## src/rtl/alu_share_arbiter_pkg.sv

```systemverilog
// Shared definitions for alu_share_arbiter: FSM state encoding, ALU control codes,
// default widths and an id-width helper.
package alu_share_arbiter_pkg;

    typedef enum logic {
        ST_IDLE = 1'b0,
        ST_EXEC = 1'b1
    } state_t;

    localparam int unsigned DW_DEF = 32;
    localparam int unsigned CW_DEF = 4;
    localparam int unsigned WAIT_W = 4;

    localparam logic [CW_DEF-1:0] ALU_ADD = 4'd0;
    localparam logic [CW_DEF-1:0] ALU_SUB = 4'd1;
    localparam logic [CW_DEF-1:0] ALU_AND = 4'd2;
    localparam logic [CW_DEF-1:0] ALU_OR  = 4'd3;
    localparam logic [CW_DEF-1:0] ALU_XOR = 4'd4;
    localparam logic [CW_DEF-1:0] ALU_LUI = 4'd5;

    // Bits needed to name one of n requesters (at least 1).
    function automatic int unsigned id_width(input int unsigned n);
        return (n <= 2) ? 1 : $clog2(n);
    endfunction

endpackage

```

## src/rtl/alu_share_arbiter_rr_arbiter.sv

```systemverilog
// Combinational round-robin picker: grants the first eligible index after rr_ptr,
// wrapping modulo NREQ.
module alu_share_arbiter_rr_arbiter
    import alu_share_arbiter_pkg::*;
#(
    parameter  int unsigned NREQ = 2,
    localparam int unsigned IW   = id_width(NREQ)
) (
    input  logic [NREQ-1:0] elig,
    input  logic [IW-1:0]   rr_ptr,
    output logic [NREQ-1:0] grant,
    output logic [IW-1:0]   grant_id
);

    logic [IW-1:0] w_idx;
    logic          w_found;

    always_comb begin
        grant    = '0;
        grant_id = '0;
        w_found  = 1'b0;
        w_idx    = '0;
        for (int unsigned k = 1; k <= NREQ; k++) begin
            w_idx = IW'((32'(rr_ptr) + k) % NREQ);
            if (!w_found && elig[w_idx]) begin
                grant[w_idx] = 1'b1;
                grant_id     = w_idx;
                w_found      = 1'b1;
            end
        end
    end

endmodule

```

## src/rtl/alu_share_arbiter.sv

```systemverilog
// Shares one combinational ALU between NREQ requesters with round-robin arbitration
// and a one-entry result slot per requester. Optional macro: ALU_ARB_LOCK_EN.
module alu_share_arbiter
    import alu_share_arbiter_pkg::*;
#(
    parameter int unsigned NREQ     = 2,
    parameter int unsigned DW       = DW_DEF,
    parameter int unsigned CW       = CW_DEF,
    parameter int unsigned ALU_WAIT = 0
) (
    input  logic               clk,
    input  logic               rst,
    input  logic [NREQ-1:0]    req_valid,
    output logic [NREQ-1:0]    req_ready,
    input  logic [CW*NREQ-1:0] req_ctrl,
    input  logic [DW*NREQ-1:0] req_x,
    input  logic [DW*NREQ-1:0] req_y,
    output logic [NREQ-1:0]    rsp_valid,
    input  logic [NREQ-1:0]    rsp_ready,
    output logic [DW*NREQ-1:0] rsp_result,
    output logic [NREQ-1:0]    rsp_zero,
    output logic [DW-1:0]      alu_x,
    output logic [DW-1:0]      alu_y,
    output logic [CW-1:0]      alu_ctrl,
    input  logic [DW-1:0]      alu_result,
    input  logic               alu_zero,
`ifdef ALU_ARB_LOCK_EN
    input  logic [NREQ-1:0]    req_lock,
`endif
    output logic               busy
);

    localparam int unsigned IW = id_width(NREQ);

    state_t              r_state;
    state_t              w_state_nxt;
    logic [IW-1:0]       r_rr_ptr;
    logic [IW-1:0]       r_owner;
    logic [WAIT_W-1:0]   r_wait;
    logic [DW-1:0]       r_x;
    logic [DW-1:0]       r_y;
    logic [CW-1:0]       r_ctrl;
    logic [NREQ-1:0]     r_rsp_valid;
    logic [NREQ-1:0]     r_rsp_zero;
    logic [DW*NREQ-1:0]  r_rsp_result;

    logic [NREQ-1:0]     w_elig;
    logic [NREQ-1:0]     w_grant;
    logic [IW-1:0]       w_grant_id;
    logic [NREQ-1:0]     w_pick;
    logic [IW-1:0]       w_pick_id;
    logic                w_accept;
    logic                w_capture;
    logic                w_ptr_hold;

    // A full slot that is not being popped blocks its requester.
    assign w_elig = req_valid & (~r_rsp_valid | rsp_ready);

    alu_share_arbiter_rr_arbiter #(
        .NREQ (NREQ)
    ) u_rr (
        .elig     (w_elig),
        .rr_ptr   (r_rr_ptr),
        .grant    (w_grant),
        .grant_id (w_grant_id)
    );

`ifdef ALU_ARB_LOCK_EN
    logic r_lock;
    logic r_last_lock;

    // A locked owner of the last completed operation keeps the ALU while it is eligible.
    always_comb begin
        w_pick    = w_grant;
        w_pick_id = w_grant_id;
        if (r_last_lock && w_elig[r_owner]) begin
            w_pick          = '0;
            w_pick[r_owner] = 1'b1;
            w_pick_id       = r_owner;
        end
    end

    always_ff @(posedge clk or posedge rst) begin
        if (rst) begin
            r_lock      <= 1'b0;
            r_last_lock <= 1'b0;
        end else if (w_accept) begin
            r_lock      <= req_lock[w_pick_id];
        end else if (w_capture) begin
            r_last_lock <= r_lock;
        end
    end

    assign w_ptr_hold = r_lock;
`else
    assign w_pick     = w_grant;
    assign w_pick_id  = w_grant_id;
    assign w_ptr_hold = 1'b0;
`endif

    // State register.
    always_ff @(posedge clk or posedge rst) begin
        if (rst) begin
            r_state <= ST_IDLE;
        end else begin
            r_state <= w_state_nxt;
        end
    end

    // Next-state logic.
    always_comb begin
        w_state_nxt = r_state;
        case (r_state)
            ST_IDLE: if (|w_elig) w_state_nxt = ST_EXEC;
            ST_EXEC: if (r_wait == '0) w_state_nxt = ST_IDLE;
            default: w_state_nxt = ST_IDLE;
        endcase
    end

    // Output / control decode; grants are suppressed while reset is held.
    always_comb begin
        req_ready = '0;
        w_accept  = 1'b0;
        w_capture = 1'b0;
        case (r_state)
            ST_IDLE: begin
                if (!rst && (|w_elig)) begin
                    req_ready = w_pick;
                    w_accept  = 1'b1;
                end
            end
            ST_EXEC: w_capture = (r_wait == '0);
            default: ;
        endcase
    end

    // Operand latch doubles as the ALU drive: loaded at accept, cleared at capture.
    always_ff @(posedge clk or posedge rst) begin
        if (rst) begin
            r_x      <= '0;
            r_y      <= '0;
            r_ctrl   <= '0;
            r_owner  <= '0;
            r_wait   <= '0;
            r_rr_ptr <= IW'(NREQ - 1);
        end else if (w_accept) begin
            r_x     <= req_x[32'(w_pick_id) * DW +: DW];
            r_y     <= req_y[32'(w_pick_id) * DW +: DW];
            r_ctrl  <= req_ctrl[32'(w_pick_id) * CW +: CW];
            r_owner <= w_pick_id;
            r_wait  <= WAIT_W'(ALU_WAIT);
        end else if (w_capture) begin
            r_x    <= '0;
            r_y    <= '0;
            r_ctrl <= '0;
            if (!w_ptr_hold) begin
                r_rr_ptr <= r_owner;
            end
        end else if (r_state == ST_EXEC) begin
            r_wait <= r_wait - 1'b1;
        end
    end

    // Per-requester result slots; a capture never meets a full slot.
    always_ff @(posedge clk or posedge rst) begin
        if (rst) begin
            r_rsp_valid  <= '0;
            r_rsp_result <= '0;
            r_rsp_zero   <= '0;
        end else begin
            for (int unsigned i = 0; i < NREQ; i++) begin
                if (w_capture && (32'(r_owner) == i)) begin
                    r_rsp_valid[i]            <= 1'b1;
                    r_rsp_result[i*DW +: DW]  <= alu_result;
                    r_rsp_zero[i]             <= alu_zero;
                end else if (r_rsp_valid[i] && rsp_ready[i]) begin
                    r_rsp_valid[i] <= 1'b0;
                end
            end
        end
    end

    assign rsp_valid  = r_rsp_valid;
    assign rsp_result = r_rsp_result;
    assign rsp_zero   = r_rsp_zero;
    assign alu_x      = r_x;
    assign alu_y      = r_y;
    assign alu_ctrl   = r_ctrl;
    assign busy       = (r_state == ST_EXEC);

endmodule
```

## config.mk

```make
export PLATFORM = ihp-sg13g2
export DESIGN_NAME = alu_share_arbiter
export DESIGN_NICKNAME = d
export VERILOG_FILES = /design/src/rtl/alu_share_arbiter_pkg.sv /design/src/rtl/alu_share_arbiter_rr_arbiter.sv /design/src/rtl/alu_share_arbiter.sv
export SDC_FILE = /design/constraint.sdc
export NUM_CORES = 1
export LEC_CHECK = 0
export ABC_CLOCK_PERIOD_IN_PS = 3000
export CAP_MARGIN = 20
export CORE_UTILIZATION = 56
export DETAILED_ROUTE_END_ITERATION = 12
export DONT_BUFFER_PORTS = 1
export HOLD_SLACK_MARGIN = 0.02
export PLACE_DENSITY_LB_ADDON = 0.1
export SLEW_MARGIN = 20
export SYNTH_ARGS = -nofsm -noshare
export SYNTH_HDL_FRONTEND = slang
export SYNTH_SLANG_ARGS = --single-unit
```

## constraint.sdc

```tcl
create_clock -name clk -period 3 [get_ports clk]
set_input_delay 0.6 -clock clk [delete_from_list [all_inputs] [get_ports clk]]
set_output_delay 0.6 -clock clk [all_outputs]
set_load 0.01 [all_outputs]
```

## ihp-sg13g2_excerpts/config.mk

```make
# Excerpt of ihp-sg13g2/config.mk
# A value set with ?= is a default, which the design's own settings replace.
export DONT_USE_CELLS += \
sg13g2_lgcp_1 \
sg13g2_sighold \
sg13g2_slgcp_1 \
sg13g2_dfrbp_2
export IO_PLACER_V ?= Metal2
export IO_PLACER_H ?= Metal3
export MIN_ROUTING_LAYER    ?= Metal2
export MAX_ROUTING_LAYER    ?= Metal5
```

## ihp-sg13g2_excerpts/tech.lef

```lef
# Excerpt of ihp-sg13g2/lef/sg13g2_tech.lef
LAYER Metal1
  TYPE ROUTING ;
  DIRECTION HORIZONTAL ;
  PITCH 0.42 ;
  WIDTH 0.16 ;
END Metal1
LAYER Metal2
  TYPE ROUTING ;
  DIRECTION VERTICAL ;
  PITCH 0.48 ;
  WIDTH 0.20 ;
END Metal2
LAYER Metal3
  TYPE ROUTING ;
  DIRECTION HORIZONTAL ;
  PITCH 0.42 ;
  WIDTH 0.20 ;
END Metal3
LAYER Metal4
  TYPE ROUTING ;
  DIRECTION VERTICAL ;
  PITCH 0.48 ;
  WIDTH 0.20 ;
END Metal4
LAYER Metal5
  TYPE ROUTING ;
  DIRECTION HORIZONTAL ;
  PITCH 0.42 ;
  WIDTH 0.20 ;
END Metal5
# Excerpt of ihp-sg13g2/lef/sg13g2_stdcell.lef
SITE CoreSite
  CLASS CORE ;
  SIZE 0.48 BY 3.78 ;
END CoreSite
```

## ihp-sg13g2_excerpts/setRC.tcl

```tcl
# Excerpt of ihp-sg13g2/setRC.tcl
# Resistance in kohm and capacitance in pF, per um of wire. Final timing uses extracted values instead.
set_layer_rc -layer Metal2 -resistance 2.53519E-03 -capacitance 1.69121E-04
set_layer_rc -layer Metal3 -resistance 1.54329E-03 -capacitance 1.82832E-04
set_layer_rc -layer Metal4 -resistance 6.31424E-04 -capacitance 1.66454E-04
set_layer_rc -layer Metal5 -resistance 6.84051E-04 -capacitance 8.57431E-05
set_wire_rc -signal -resistance 2.07259E-03 -capacitance 1.73072E-04
set_wire_rc -clock -resistance 2.48603E-03 -capacitance 1.44812E-04
```

## ihp-sg13g2_excerpts/cells.lib

```liberty
/* Excerpt of the cell library that the flow read, with its values unchanged. It holds, for a
   selection of cell families, the type with the most instances after synthesis of the first run. It
   also covers part of the worst setup path after layout of the first run. Delay tables are given
   for some arcs of that path. Where several tables fit an arc's edges, the slowest sets its delay;
   tables that set no delay on this path are left out. Other cells, attributes and tables are
   omitted. */
/* ihp-sg13g2/lib/sg13g2_stdcell_typ_1p20V_25C.lib */
library (sg13g2_stdcell_typ_1p20V_25C) {
  delay_model : table_lookup;
  capacitive_load_unit (1,pf);
  leakage_power_unit : "1pW";
  time_unit : "1ns";
  voltage_unit : "1V";
  nom_temperature : 25;
  nom_voltage : 1.2;
  operating_conditions (sg13g2_stdcell_typ_1p20V_25C) {
    process : 1;
    temperature : 25;
    voltage : 1.2;
  }
  lu_table_template (TIMING_DELAY_7x7ds1) {
    variable_1 : input_net_transition;
    variable_2 : total_output_net_capacitance;
  }
  cell (sg13g2_a21oi_1) {
    area : 9.072;
    cell_leakage_power : 114.477;
    pin (Y) {
      direction : "output";
      function : "!((A1*A2)+B1)";
    }
    pin (A1) {
      direction : "input";
      capacitance : 0.00301392;
    }
    pin (A2) {
      direction : "input";
      capacitance : 0.00304949;
    }
    pin (B1) {
      direction : "input";
      capacitance : 0.00287829;
    }
  }
  cell (sg13g2_a221oi_1) {
    area : 14.5152;
    pin (Y) {
      direction : "output";
      function : "!((A1*A2)+(B1*B2)+C1)";
      timing () {
        related_pin : "B1";
        timing_sense : negative_unate;
        timing_type : combinational;
        when : "(A1 * !A2 * B2 * !C1)";
        cell_rise (TIMING_DELAY_7x7ds1) {
          index_1 ("0.0186, 0.0966, 0.174, 0.3294, 0.6408, 1.263, 2.5074");
          index_2 ("0.001, 0.0234, 0.039, 0.0648, 0.108, 0.18, 0.3");
          values ( \
            "0.0954356, 0.296232, 0.433787, 0.660945, 1.04095, 1.67418, 2.72955", \
            "0.122105, 0.32595, 0.464102, 0.691878, 1.0722, 1.70558, 2.76193", \
            "0.141586, 0.351917, 0.490416, 0.718543, 1.0994, 1.73289, 2.78956", \
            "0.169938, 0.40228, 0.54362, 0.772564, 1.15366, 1.78748, 2.84372", \
            "0.207464, 0.48954, 0.64349, 0.881386, 1.26593, 1.90095, 2.95675", \
            "0.254606, 0.618826, 0.801697, 1.06937, 1.4767, 2.12261, 3.17955", \
            "0.323366, 0.80188, 1.03714, 1.36095, 1.83484, 2.5348, 3.6255" \
          );
        }
      }
    }
    pin (A1) {
      direction : "input";
      capacitance : 0.00296655;
    }
    pin (A2) {
      direction : "input";
      capacitance : 0.00300247;
    }
    pin (B1) {
      direction : "input";
      capacitance : 0.00292453;
    }
    pin (B2) {
      direction : "input";
      capacitance : 0.00302059;
    }
    pin (C1) {
      direction : "input";
      capacitance : 0.0028559;
    }
  }
  cell (sg13g2_buf_2) {
    area : 9.072;
    pin (X) {
      direction : "output";
      function : "A";
      timing () {
        related_pin : "A";
        timing_sense : positive_unate;
        timing_type : combinational;
        cell_rise (TIMING_DELAY_7x7ds1) {
          index_1 ("0.0186, 0.0966, 0.174, 0.3294, 0.6408, 1.263, 2.5074");
          index_2 ("0.001, 0.0468, 0.078, 0.1296, 0.216, 0.36, 0.6");
          values ( \
            "0.0560683, 0.126202, 0.169967, 0.241918, 0.362315, 0.562233, 0.895548", \
            "0.0935084, 0.164723, 0.20844, 0.280341, 0.400506, 0.601202, 0.934418", \
            "0.117733, 0.190429, 0.234213, 0.306203, 0.42641, 0.626761, 0.960431", \
            "0.152792, 0.229717, 0.272788, 0.344359, 0.46425, 0.664215, 0.997503", \
            "0.200937, 0.287749, 0.330368, 0.401223, 0.520785, 0.719891, 1.05289", \
            "0.26609, 0.368462, 0.411913, 0.48229, 0.601108, 0.800279, 1.13212", \
            "0.354724, 0.48041, 0.528316, 0.600564, 0.719995, 0.917843, 1.24889" \
          );
        }
      }
    }
    pin (A) {
      direction : "input";
      capacitance : 0.00261926;
    }
  }
  cell (sg13g2_dfrbpq_1) {
    area : 48.9888;
    cell_leakage_power : 510.516;
    pin (Q) {
      direction : "output";
      function : "IQ";
    }
    pin (CLK) {
      direction : "input";
      capacitance : 0.00276968;
    }
    pin (D) {
      direction : "input";
      capacitance : 0.00141962;
    }
    pin (RESET_B) {
      direction : "input";
      capacitance : 0.00508666;
    }
    ff (IQ,IQN) {
      clear : "RESET_B'";
      clocked_on : "CLK";
      next_state : "D";
    }
  }
  cell (sg13g2_nand2b_1) {
    area : 9.072;
    cell_leakage_power : 128.618;
    pin (Y) {
      direction : "output";
      function : "!(!A_N*B)";
    }
    pin (A_N) {
      direction : "input";
      capacitance : 0.00224218;
    }
    pin (B) {
      direction : "input";
      capacitance : 0.00302537;
    }
  }
  cell (sg13g2_nor3_1) {
    area : 9.072;
    pin (Y) {
      direction : "output";
      function : "!(A+B+C)";
      timing () {
        related_pin : "C";
        timing_sense : negative_unate;
        timing_type : combinational;
        cell_fall (TIMING_DELAY_7x7ds1) {
          index_1 ("0.0186, 0.0966, 0.174, 0.3294, 0.6408, 1.263, 2.5074");
          index_2 ("0.001, 0.0234, 0.039, 0.0648, 0.108, 0.18, 0.3");
          values ( \
            "0.0238641, 0.073307, 0.106512, 0.161756, 0.253213, 0.406276, 0.661392", \
            "0.0474234, 0.119443, 0.155677, 0.211543, 0.303687, 0.456569, 0.71159", \
            "0.0598103, 0.153787, 0.196343, 0.257812, 0.352501, 0.50582, 0.760773", \
            "0.0751983, 0.2049, 0.259877, 0.334762, 0.441658, 0.601925, 0.857949", \
            "0.0941247, 0.279164, 0.354322, 0.453758, 0.587643, 0.774778, 1.05012", \
            "0.113784, 0.379457, 0.488376, 0.625412, 0.808695, 1.04882, 1.38001", \
            "0.127289, 0.50184, 0.662337, 0.86494, 1.12072, 1.45502, 1.88945" \
          );
        }
      }
    }
    pin (A) {
      direction : "input";
      capacitance : 0.00301098;
    }
    pin (B) {
      direction : "input";
      capacitance : 0.00302226;
    }
    pin (C) {
      direction : "input";
      capacitance : 0.00289876;
    }
  }
}
```

Cells and area after synthesis of the first run, for the excerpt's cell types.
Cells by type: dfrbpq_1 (number 143, area of all instances 7005.4 um^2); nand2b_1 (number 73, area of all instances 662.3 um^2); a21oi_1 (number 72, area of all instances 653.2 um^2); buf_2 (number 9, area of all instances 81.6 um^2); nor3_1 (number 2, area of all instances 18.1 um^2); a221oi_1 (number 1, area of all instances 14.5 um^2); other types (20) (number 262, area of all instances 3536.2 um^2); all cells (number 562, area of all instances 11971.4 um^2).

Cell delays on the worst setup path of the routed design of the first run. Extracted parasitics: loads include the wires, and delays are computed at the effective capacitance, not at the whole load.

Path type: input to output. Arrival at the input port: 0.6000 ns.

Arc by arc: nand2b_2 (pins A_N->Y, transitions fall->fall, input wire delay 0.0000 ns, input slew 0.0000 ns, fanout 4, load capacitance 0.0176 pF, cell delay 0.1128 ns, arrival at the output 0.7128 ns); a221oi_1 (pins B1->Y, transitions fall->rise, input wire delay 0.0003 ns, input slew 0.0731 ns, fanout 3, load capacitance 0.0149 pF, cell delay 0.2396 ns, arrival at the output 0.9527 ns); buf_2 (pins A->X, transitions rise->rise, input wire delay 0.0001 ns, input slew 0.2435 ns, fanout 8, load capacitance 0.0538 pF, cell delay 0.2163 ns, arrival at the output 1.1690 ns); nor3_1 (pins C->Y, transitions rise->fall, input wire delay 0.0002 ns, input slew 0.1174 ns, fanout 1, load capacitance 0.0146 pF, cell delay 0.0978 ns, arrival at the output 1.2670 ns).

Arrival time: 1.2673 ns. Required time: 2.4000 ns. Path slack: 1.1327 ns.

==> flow_metrics.env, run 1 <==
export IMPL_status="finished with violations"
export IMPL_violations="max-fanout violations"
export IMPL_ant_nets=0
export IMPL_cts_buffers_inserted=49
export IMPL_start_util_pct=57.12
export IMPL_hold_path_class="flip-flop to flip-flop"
export IMPL_yosysSeqAreaShare_pct=58.52
export IMPL_antenna_found_initial=0
export IMPL_vias_per_cell=6.571
export IMPL_num_antenna_cells=0
export IMPL_drv_slew=0
export IMPL_crit_fanout=8
export IMPL_route_detailed_drc=0
export IMPL_ioPinCount=314
export IMPL_layout_commonest_cell="dfrbpq_1"
export IMPL_cts_root_buf="buf_8"
export IMPL_leakage_uw=0.5847
export IMPL_grt_pass1_wl_mm=37.16
export IMPL_area_growth_pct=11.38
export IMPL_n_tap_cell=0
export IMPL_worst_slack_ns=1.133
export IMPL_drv_fanout=1
export IMPL_core_um2=20960
export IMPL_fin_setup_tns_ns=0
export IMPL_syn_num_nets=737
export IMPL_fmax_mhz=535.5
export IMPL_grt_max_degree=17
export IMPL_holdBufCountCts=0
export IMPL_hpwl_mm=20.71
export IMPL_syn_area_um2=11970
export IMPL_grt_ovfl_total=0
export IMPL_grtUsageTotal_pct=10.31
export IMPL_post_cts_setup_buffers=0
export IMPL_via_count=4363
export IMPL_ys_ff_latch=143
export IMPL_nFillCells=952
export IMPL_clkLatencyLatePin_ns=0.37
export IMPL_crit_type="primary input to output pin"
export IMPL_final_cell_mix="dfrbpq_1 (143), buf_1 (76), nand2b_1 (73), a21oi_1 (72), nand2_1 (71)"
export IMPL_die_w_um=181.2
export IMPL_portBuffers=0
export IMPL_rsz0062_at_grt="no"
export IMPL_drive_gt1_share_pct=8.735
export IMPL_hold_viol=0
export IMPL_setup_worst_path_start_class="primary input"
export IMPL_arrival_ns=1.27
export IMPL_cap_violations=0
export IMPL_cp_end_kind="output pin"
export IMPL_syn_area_per_cell_um2=21.30
export IMPL_finalCritPeriodShare_pct=62.24
export IMPL_gp_congestion=0.6280
export IMPL_syn_inst=562
export IMPL_ctsResizeCount=0
export IMPL_wirelength_mm=25.54
export IMPL_clk_pin_slew_worst_paths_ns=0.03
export IMPL_max_slew_worst_pin_slew_ns=0.3300
export IMPL_drt_iter0_drc=300
export IMPL_fp_dieH_um=181.2
export IMPL_cp_required_ns=2.40
export IMPL_die_area_um2=32840
export IMPL_maxSlewHeadroom_pct=86.84
export IMPL_rows=38
export IMPL_wl_per_cell_um=38.47
export IMPL_p_per_area_nw_per_um2=580.6
export IMPL_dr_pass1_iters=4
export IMPL_setup_violations_final=0
export IMPL_pre_cts_ws_ns=0.9160
export IMPL_ir_drop_uv=5364
export IMPL_cts_tree="done"
export IMPL_yosysUniqueCellTypes=26
export IMPL_final_nets=826
export IMPL_synth_warnings=1
export IMPL_htree_num_levels=5
export IMPL_min_period_ns=1.867
export IMPL_cts_sinks=143
export IMPL_multi_input_area_um2=4135
export IMPL_grt_pass1_vias=4498
export IMPL_clockBufferDepth=3
export IMPL_regArea_um2=7005
export IMPL_skew_ns=0.004494
[path summary, 6_finish.rpt]
| check | endpoint | slack [ns] | start | cells past startpoint |
|---|---|---|---|---|
| worst min register to register | r_wait[0] | 0.31 | r_wait[0] | 2 |
| min in group asynchronous | rsp_valid[0] | 0.45 | rst | 1 |
| max in group asynchronous | alu_y[18] | 1.70 | rst | 5 |
| worst max register to register | rsp_result[34] | 1.20 | busy | 6 |
| worst min-delay path | r_wait[0] | 0.31 | r_wait[0] | 2 |
| worst max-delay path | req_ready[0] | 1.13 | rsp_ready[0] | 4 |
[area by class of cell]
type                       count  area share (%)
clock buffer                  49           11.28
sequential                   143           52.54
inverter                       5          0.2177
multi-input combinational    373           31.01
clock inverter                15          0.6123
timing repair buffer          79           4.341
[worst max-delay path: stages]
cell      delay, ns
nand2b_2       0.11
a221oi_1       0.24
buf_2          0.22
nor3_1         0.10
[state kept, by name, summed over array words and instances, names as in the netlist]
signal,flops
rsp_result,64
alu_x,32
alu_y,32
alu_ctrl,4
r_wait,4
rsp_valid,2
rsp_zero,2
busy,1
r_owner,1
r_rr_ptr,1
[synthesized netlist by cell type (all sizes together)]
cell type / number / area (um^2)
nor2: 7 / 54.43
inv: 5 / 27.22
nor2b: 2 / 21.77
or4: 1 / 14.52
dfrbpq: 143 / 7005
a21o: 69 / 876.4
or3: 1 / 12.70
a21oi: 72 / 653.2
or2: 1 / 9.072
o21ai: 2 / 18.14
a221oi: 1 / 14.52
nand2: 71 / 515.3
buf: 41 / 803.8
nor3: 4 / 50.80
and2: 1 / 9.072
a22oi: 1 / 10.85
nand2b: 74 / 676.8
mux2: 66 / 1198
[cells by family (layout without fill, tap and decap cells)]
logic type,after synthesis,count (layout),synth area share [%]
AO/OA/AOI/OAI,145,145,13.14
buffers and inverters,46,148,6.942
flip-flops,143,143,58.52
multiplexers,66,66,10.00
AND/OR/NAND/NOR,162,162,11.40
[per-layer routing]
layer   wire length, um  up-vias  share of wire [%]  global-route usage, %
Metal3            11870       90                 46                  16.69
Metal5                0        -                  0                      0
Metal4              454        0                1.8                      0
Metal1                -     2229                  -                      -
Metal2            13220     2044                 52                  25.54
[per-stage QoR]
stage	instances	hold slack, ns	instance area [um^2]	utilization [%]	total power (uW)
final	664	0.3071	13330	63.62	7742
after global routing	664	0.3292	13330	63.62	8063
after CTS	664	0.3155	13330	63.62	7800
after detailed placement	600	0.3083	11750	56.05	5524
after global placement	600	0.3033	11750	56.05	5496
after floorplan	562	0.2757	11970	-	5336
[where the power goes]
group          total (uW)  switching (uW)  internal [uW]
combinational        1190             520            669
clock                2260             666           1590
sequential           4290             592           3700
Note: power is estimated with default switching activity, not from simulation.
==> inputs of run 2 (changes only) <==
ABC_CLOCK_PERIOD_IN_PS = 1500   (was 3000)
clock period = 1.5 ns   (was 3 ns; I/O delays follow)
==> run 2 against run 1 <==
- the run still ends with max-fanout violations unresolved
- non-clock buffer count is 27 higher
- final cell count rose by 4.1%
- routed wire length rose by 1.3%
- first-iteration DRC count decreased by 8.3%
- core utilization is 2.2 points higher
- combinational power increased by 130%
- clock power grew 100%
- critical path depth up 1
- critical endpoint unchanged
- largest power group unchanged
==> flow_metrics.env, run 2 (synthesis gave the netlist of run 1 again) <==
export IMPL_portBuffers=0
export IMPL_grtUsageTotal_pct=10.29
export IMPL_fin_setup_tns_ns=0
export IMPL_num_antenna_cells=0
export IMPL_die_w_um=181.2
export IMPL_grt_max_degree=17
export IMPL_setup_worst_path_start_class="flip-flop"
export IMPL_cap_violations=0
export IMPL_leakage_uw=0.5603
export IMPL_multi_input_area_um2=4151
export IMPL_max_slew_worst_pin_slew_ns=0.3145
export IMPL_pre_cts_ws_ns=-0.05765
export IMPL_min_period_ns=1.438
export IMPL_via_count=4515
export IMPL_area_growth_pct=15.28
export IMPL_grt_pass1_wl_mm=37.71
export IMPL_largest_reg_flops=64
export IMPL_p_per_area_nw_per_um2=1148
export IMPL_vias_per_cell=6.534
export IMPL_rsz0062_at_grt="yes"
export IMPL_fmax_mhz=695.6
export IMPL_worst_slack_ns=0.06249
export IMPL_grt_pass1_vias=4667
export IMPL_start_util_pct=57.12
export IMPL_route_detailed_drc=0
export IMPL_layout_commonest_cell="dfrbpq_1"
export IMPL_cts_root_buf="buf_8"
export IMPL_clkLatencyLatePin_ns=0.36
export IMPL_hold_path_class="primary input to flip-flop"
export IMPL_n_tap_cell=0
export IMPL_nFillCells=957
export IMPL_ant_nets=0
export IMPL_die_area_um2=32840
export IMPL_hold_viol=0
export IMPL_cts_buffers_inserted=49
export IMPL_cp_required_ns=1.20
export IMPL_antenna_found_initial=0
export IMPL_grt_ovfl_total=0
export IMPL_holdBufCountCts=0
export IMPL_arrival_ns=1.14
export IMPL_wl_per_cell_um=37.44
export IMPL_gp_congestion=0.6056
export IMPL_hpwl_mm=20.94
export IMPL_fp_dieH_um=181.2
export IMPL_wirelength_mm=25.87
export IMPL_core_um2=20960
export IMPL_fin_area_um2=13800
export IMPL_drt_iter0_drc=275
export IMPL_rows=38
export IMPL_cts_sinks=143
export IMPL_crit_fanout=3
export IMPL_setup_violations_final=0
export IMPL_clockBufferDepth=3
export IMPL_regArea_um2=7007
export IMPL_violations="max-fanout violations"
export IMPL_ioPinCount=314
export IMPL_skew_ns=0.006184
export IMPL_dr_pass1_iters=4
export IMPL_cp_end_kind="output pin"
export IMPL_clk_pin_slew_worst_paths_ns=0.03
export IMPL_crit_type="flip-flop to output pin"
export IMPL_status="finished with violations"
export IMPL_drive_gt1_share_pct=13.46
export IMPL_htree_num_levels=5
export IMPL_final_cell_mix="dfrbpq_1 (142), nand2b_1 (73), buf_1 (73), nand2_1 (71), a21oi_1 (71)"
export IMPL_cts_tree="done"
export IMPL_ir_drop_uv=18760
export IMPL_final_nets=853
export IMPL_drv_fanout=1
export IMPL_maxSlewHeadroom_pct=87.46
export IMPL_dpl_instance_area_um2=12080
export IMPL_drv_slew=0
export IMPL_finalCritPeriodShare_pct=95.83
[run 2: cell count changes in the layout (fill, tap and decap cells not counted), sizes merged]
cell / change
buf: +27
[run 2: where the power goes]
part / switching [uW] / total (uW) / internal (uW)
sequential: 1160 / 8560 / 7400
clock: 1350 / 4540 / 3190
combinational: 1120 / 2750 / 1630
total: 3630 / 15800 / 12200
[run 2: per-stage QoR]
stage               total power, uW  hold WS [ns]  std cells  util, %
finish                        15850       0.06610        691    65.84
global route                  16500       0.02791        691    65.84
CTS                           15930       0.04934        687    65.53
detailed placement            11350        0.2920        619    57.64
global placement              11270        0.2970        618    57.60
floorplan                     10660        0.2757        562        -
[run 2: worst paths after layout]
| check | startpoint | endpoint | slack [ns] | cells past startpoint |
|---|---|---|---|---|
| worst max-delay path | rsp_valid[0] | req_ready[0] | 0.06 | 5 |
| min in group asynchronous | rst | alu_ctrl[1] | 0.25 | 2 |
| worst min register to register | r_rr_ptr | r_rr_ptr | 0.30 | 2 |
| worst max register to register | rsp_valid[0] | alu_y[19] | 0.10 | 10 |
| worst min-delay path | alu_result[14] | rsp_result[14] | 0.07 | 1 |
| max in group asynchronous | rst | rsp_result[10] | 0.86 | 3 |
[run 2: critical path, stage by stage, from the launching register on]
cell and delay, ns:
dfrbpq_2 0.20, nand2b_2 0.05, buf_1 0.07, a22oi_1 0.11
or3_2 0.20, nor3_2 0.15
[run 2: area by class of cell]
cell class	count	area share, %
multi-input cells	373	30.08
flip-flops and latches	143	50.78
repair buffers	106	7.415
inverters	5	0.2367
clock buffers	49	10.90
clock inverters	15	0.5916
[run 2: routing by layer]
layer | routed length (um) | share of wire, % | vias to the layer above | global-route usage (%)
Metal1 | - | - | 2278 | -
Metal2 | 13490 | 52 | 2137 | 25.67
Metal3 | 11740 | 45 | 100 | 16.41
Metal4 | 644 | 2.5 | 0 | 0.1367
Metal5 | 0 | 0 | - | 0
[run 2: repair_timing]
| item | CTS | global route |
|---|---|---|
| resized for setup | 9 | 7 |
| cloned | 0 | 0 |
| setup buffers | 5 | 4 |
| endpoints found under the setup margin | 2 | 23 |
| pin swaps | 3 | 6 |
| endpoints found under the hold margin | 0 | 0 |
==> inputs of run 3 (changes only) <==
ABC_CLOCK_PERIOD_IN_PS = 1200   (was 1500)
clock period = 1.2 ns   (was 1.5 ns; I/O delays follow)
==> run 3 against run 2 <==
- the run ends with max-fanout violations, negative setup slack unresolved
- sequential share of layout area down 5.1 points
- total power up 31%
- sequential power up 25%
- final cell count up 9.7%
- worst hold slack worse by 0.0084 ns
- critical path depth up 7
- die area unchanged
- largest cell class unchanged
- highest routed layer unchanged
==> flow_metrics.env, run 3 (synthesis gave the netlist of run 1 again) <==
export IMPL_status="finished with violations"
export IMPL_violations="max-fanout violations, negative setup slack"
export IMPL_worstRegToRegCells=12
export IMPL_worst_slack_ns=-0.2453
export IMPL_min_period_ns=1.445
export IMPL_via_count=4755
export IMPL_metal2Wirelength_mm=15.33
export IMPL_setup_worst_path_start_class="flip-flop"
export IMPL_crit_type="flip-flop to flip-flop"
export IMPL_multi_input_area_um2=4291
export IMPL_hold_path_class="primary input to flip-flop"
export IMPL_arrival_ns=1.69
export IMPL_critPathTopFamily="buffers and inverters"
export IMPL_dpl_instance_area_um2=12330
export IMPL_wl_metal3_mm=12.35
export IMPL_die_w_um=181.2
export IMPL_nFillCells=834
export IMPL_regArea_um2=7011
export IMPL_largest_reg_flops=64
export IMPL_drv_fanout=1
export IMPL_clockBufferDepth=3
export IMPL_num_antenna_cells=0
export IMPL_dr_pass1_iters=4
export IMPL_wl_per_cell_um=37.06
export IMPL_antenna_found_initial=0
export IMPL_hpwl_mm=21.23
export IMPL_setup_violations_final=70
export IMPL_fin_area_um2=15360
export IMPL_grt_ovfl_total=0
export IMPL_pre_cts_ws_ns=-0.1951
export IMPL_fmax_mhz=691.9
export IMPL_portBuffers=0
export IMPL_max_slew_worst_pin_slew_ns=0.2289
export IMPL_drv_slew=0
export IMPL_htree_num_levels=5
export IMPL_drt_iter0_drc=273
export IMPL_cts_root_buf="buf_8"
export IMPL_cp_required_ns=1.44
export IMPL_rows=38
export IMPL_holdPathStages=3
export IMPL_top_layer="Metal4"
export IMPL_cap_violations=0
export IMPL_clk_pin_slew_worst_paths_ns=0.03
export IMPL_leakage_uw=0.5073
export IMPL_final_nets=920
export IMPL_fin_setup_tns_ns=-9.912
export IMPL_wirelength_mm=28.09
export IMPL_hold_viol=0
export IMPL_dr_wl_metal4_um=418
export IMPL_grt_pass1_wl_mm=40.23
export IMPL_route_detailed_drc=0
export IMPL_layout_commonest_cell="dfrbpq_1"
export IMPL_clkLatencyLatePin_ns=0.36
export IMPL_area_growth_pct=28.27
export IMPL_ff2ff_setup_slack_ns=-0.25
export IMPL_cts_tree="done"
export IMPL_crit_fanout=8
export IMPL_finalCritPeriodShare_pct=120.4
export IMPL_ir_drop_uv=25780
export IMPL_max_stage_delay_ns=0.19
export IMPL_drive_gt1_share_pct=22.69
export IMPL_final_cell_mix="dfrbpq_1 (140), nand2b_1 (73), a21o_1 (69), mux2_1 (66), nand2_1 (65)"
export IMPL_n_tap_cell=0
export IMPL_maxSlewHeadroom_pct=90.87
export IMPL_worst_path_stages=12
export IMPL_reg2reg_from="rsp_valid[0]"
export IMPL_power_total_uw=20750
export IMPL_gp_congestion=0.5953
export IMPL_crit_buf_inv=7
export IMPL_cts_sinks=143
export IMPL_cp_cell_sequence="nand2b_2, a221oi_1, buf_8, buf_1, buf_8, buf_16, buf_16, buf_16, buf_4, nand2b_1, a21oi_2, a21o_1"
export IMPL_vias_per_cell=6.273
export IMPL_grtUsageTotal_pct=10.96
export IMPL_critPathSlowestCell="dfrbpq_2"
export IMPL_rsz0062_at_grt="yes"
export IMPL_cpMostUsedCell="buf_16"
export IMPL_start_util_pct=57.12
export IMPL_p_per_area_nw_per_um2=1351
export IMPL_cp_end_kind="flip-flop"
export IMPL_cp_startpoint="rsp_valid[0]"
export IMPL_core_um2=20960
export IMPL_ant_nets=0
export IMPL_cts_buffers_inserted=49
export IMPL_post_route_util_pct=73.26
export IMPL_fp_dieH_um=181.2
export IMPL_worst_r2r_endpoint="alu_y[16]"
export IMPL_die_area_um2=32840
export IMPL_endpoint="alu_y[16]"
export IMPL_ioPinCount=314
export IMPL_grt_max_degree=17
export IMPL_grt_pass1_vias=4998
export IMPL_skew_ns=0.006144
==> run 3: cell types whose count changed in the layout (fill, tap and decap cells not counted), sizes merged <==
cell / delta
buf: +34
dlygate4sd3: +33
==> run 3: area by class of cell <==
type / count / area share (%)
clock buffer: 49 / 9.796
clock inverter: 15 / 0.5317
multi-input combinational: 373 / 27.95
inverter: 5 / 0.2127
sequential: 143 / 45.66
timing repair buffer: 173 / 15.86
==> run 3: power by group <==
part / total (uW) / switching [uW] / internal, uW
clock network: 5700 / 1710 / 3980
registers: 10700 / 1480 / 9260
logic: 4310 / 1650 / 2660
total: 20700 / 4850 / 15900
==> run 3: worst min-delay path by stage <==
stage,startpoint,to,slack (ns)
4_1_cts,req_x[63],alu_x[31],0.05
5_1_grt,req_y[49],alu_y[17],0.04
2_1_floorplan,r_rr_ptr,r_rr_ptr,0.28
6_report,req_y[49],alu_y[17],0.06
3_3_place_gp,r_rr_ptr,r_rr_ptr,0.30
3_5_place_dp,r_rr_ptr,r_rr_ptr,0.30
==> run 3: timing repair <==
item	CTS	global route
hold buffers	33	0
pin swaps	5	11
endpoints found under the setup margin	39	114
gates resized for setup	39	58
setup buffers	21	15
endpoints found under the hold margin	66	0
==> run 3: tightest hold or removal path, cell delays in order <==
cell	delay, ns
nand2_2	0.02
a21oi_2	0.04
a21o_1	0.07
==> run 3: per-stage QoR <==
step / hold slack [ns] / std cells
3_3_place_gp: 0.2994 / 624
4_1_cts: 0.04698 / 745
3_5_place_dp: 0.2998 / 627
2_1_floorplan: 0.2757 / 562
6_report: 0.05765 / 758
5_1_grt: 0.03985 / 758
==> run 3: per-layer routing <==
metal	track usage, %	vias up
Metal5	0	-
Metal4	0	0
Metal3	16.92	67
Metal2	28.24	2272
Metal1	-	2416
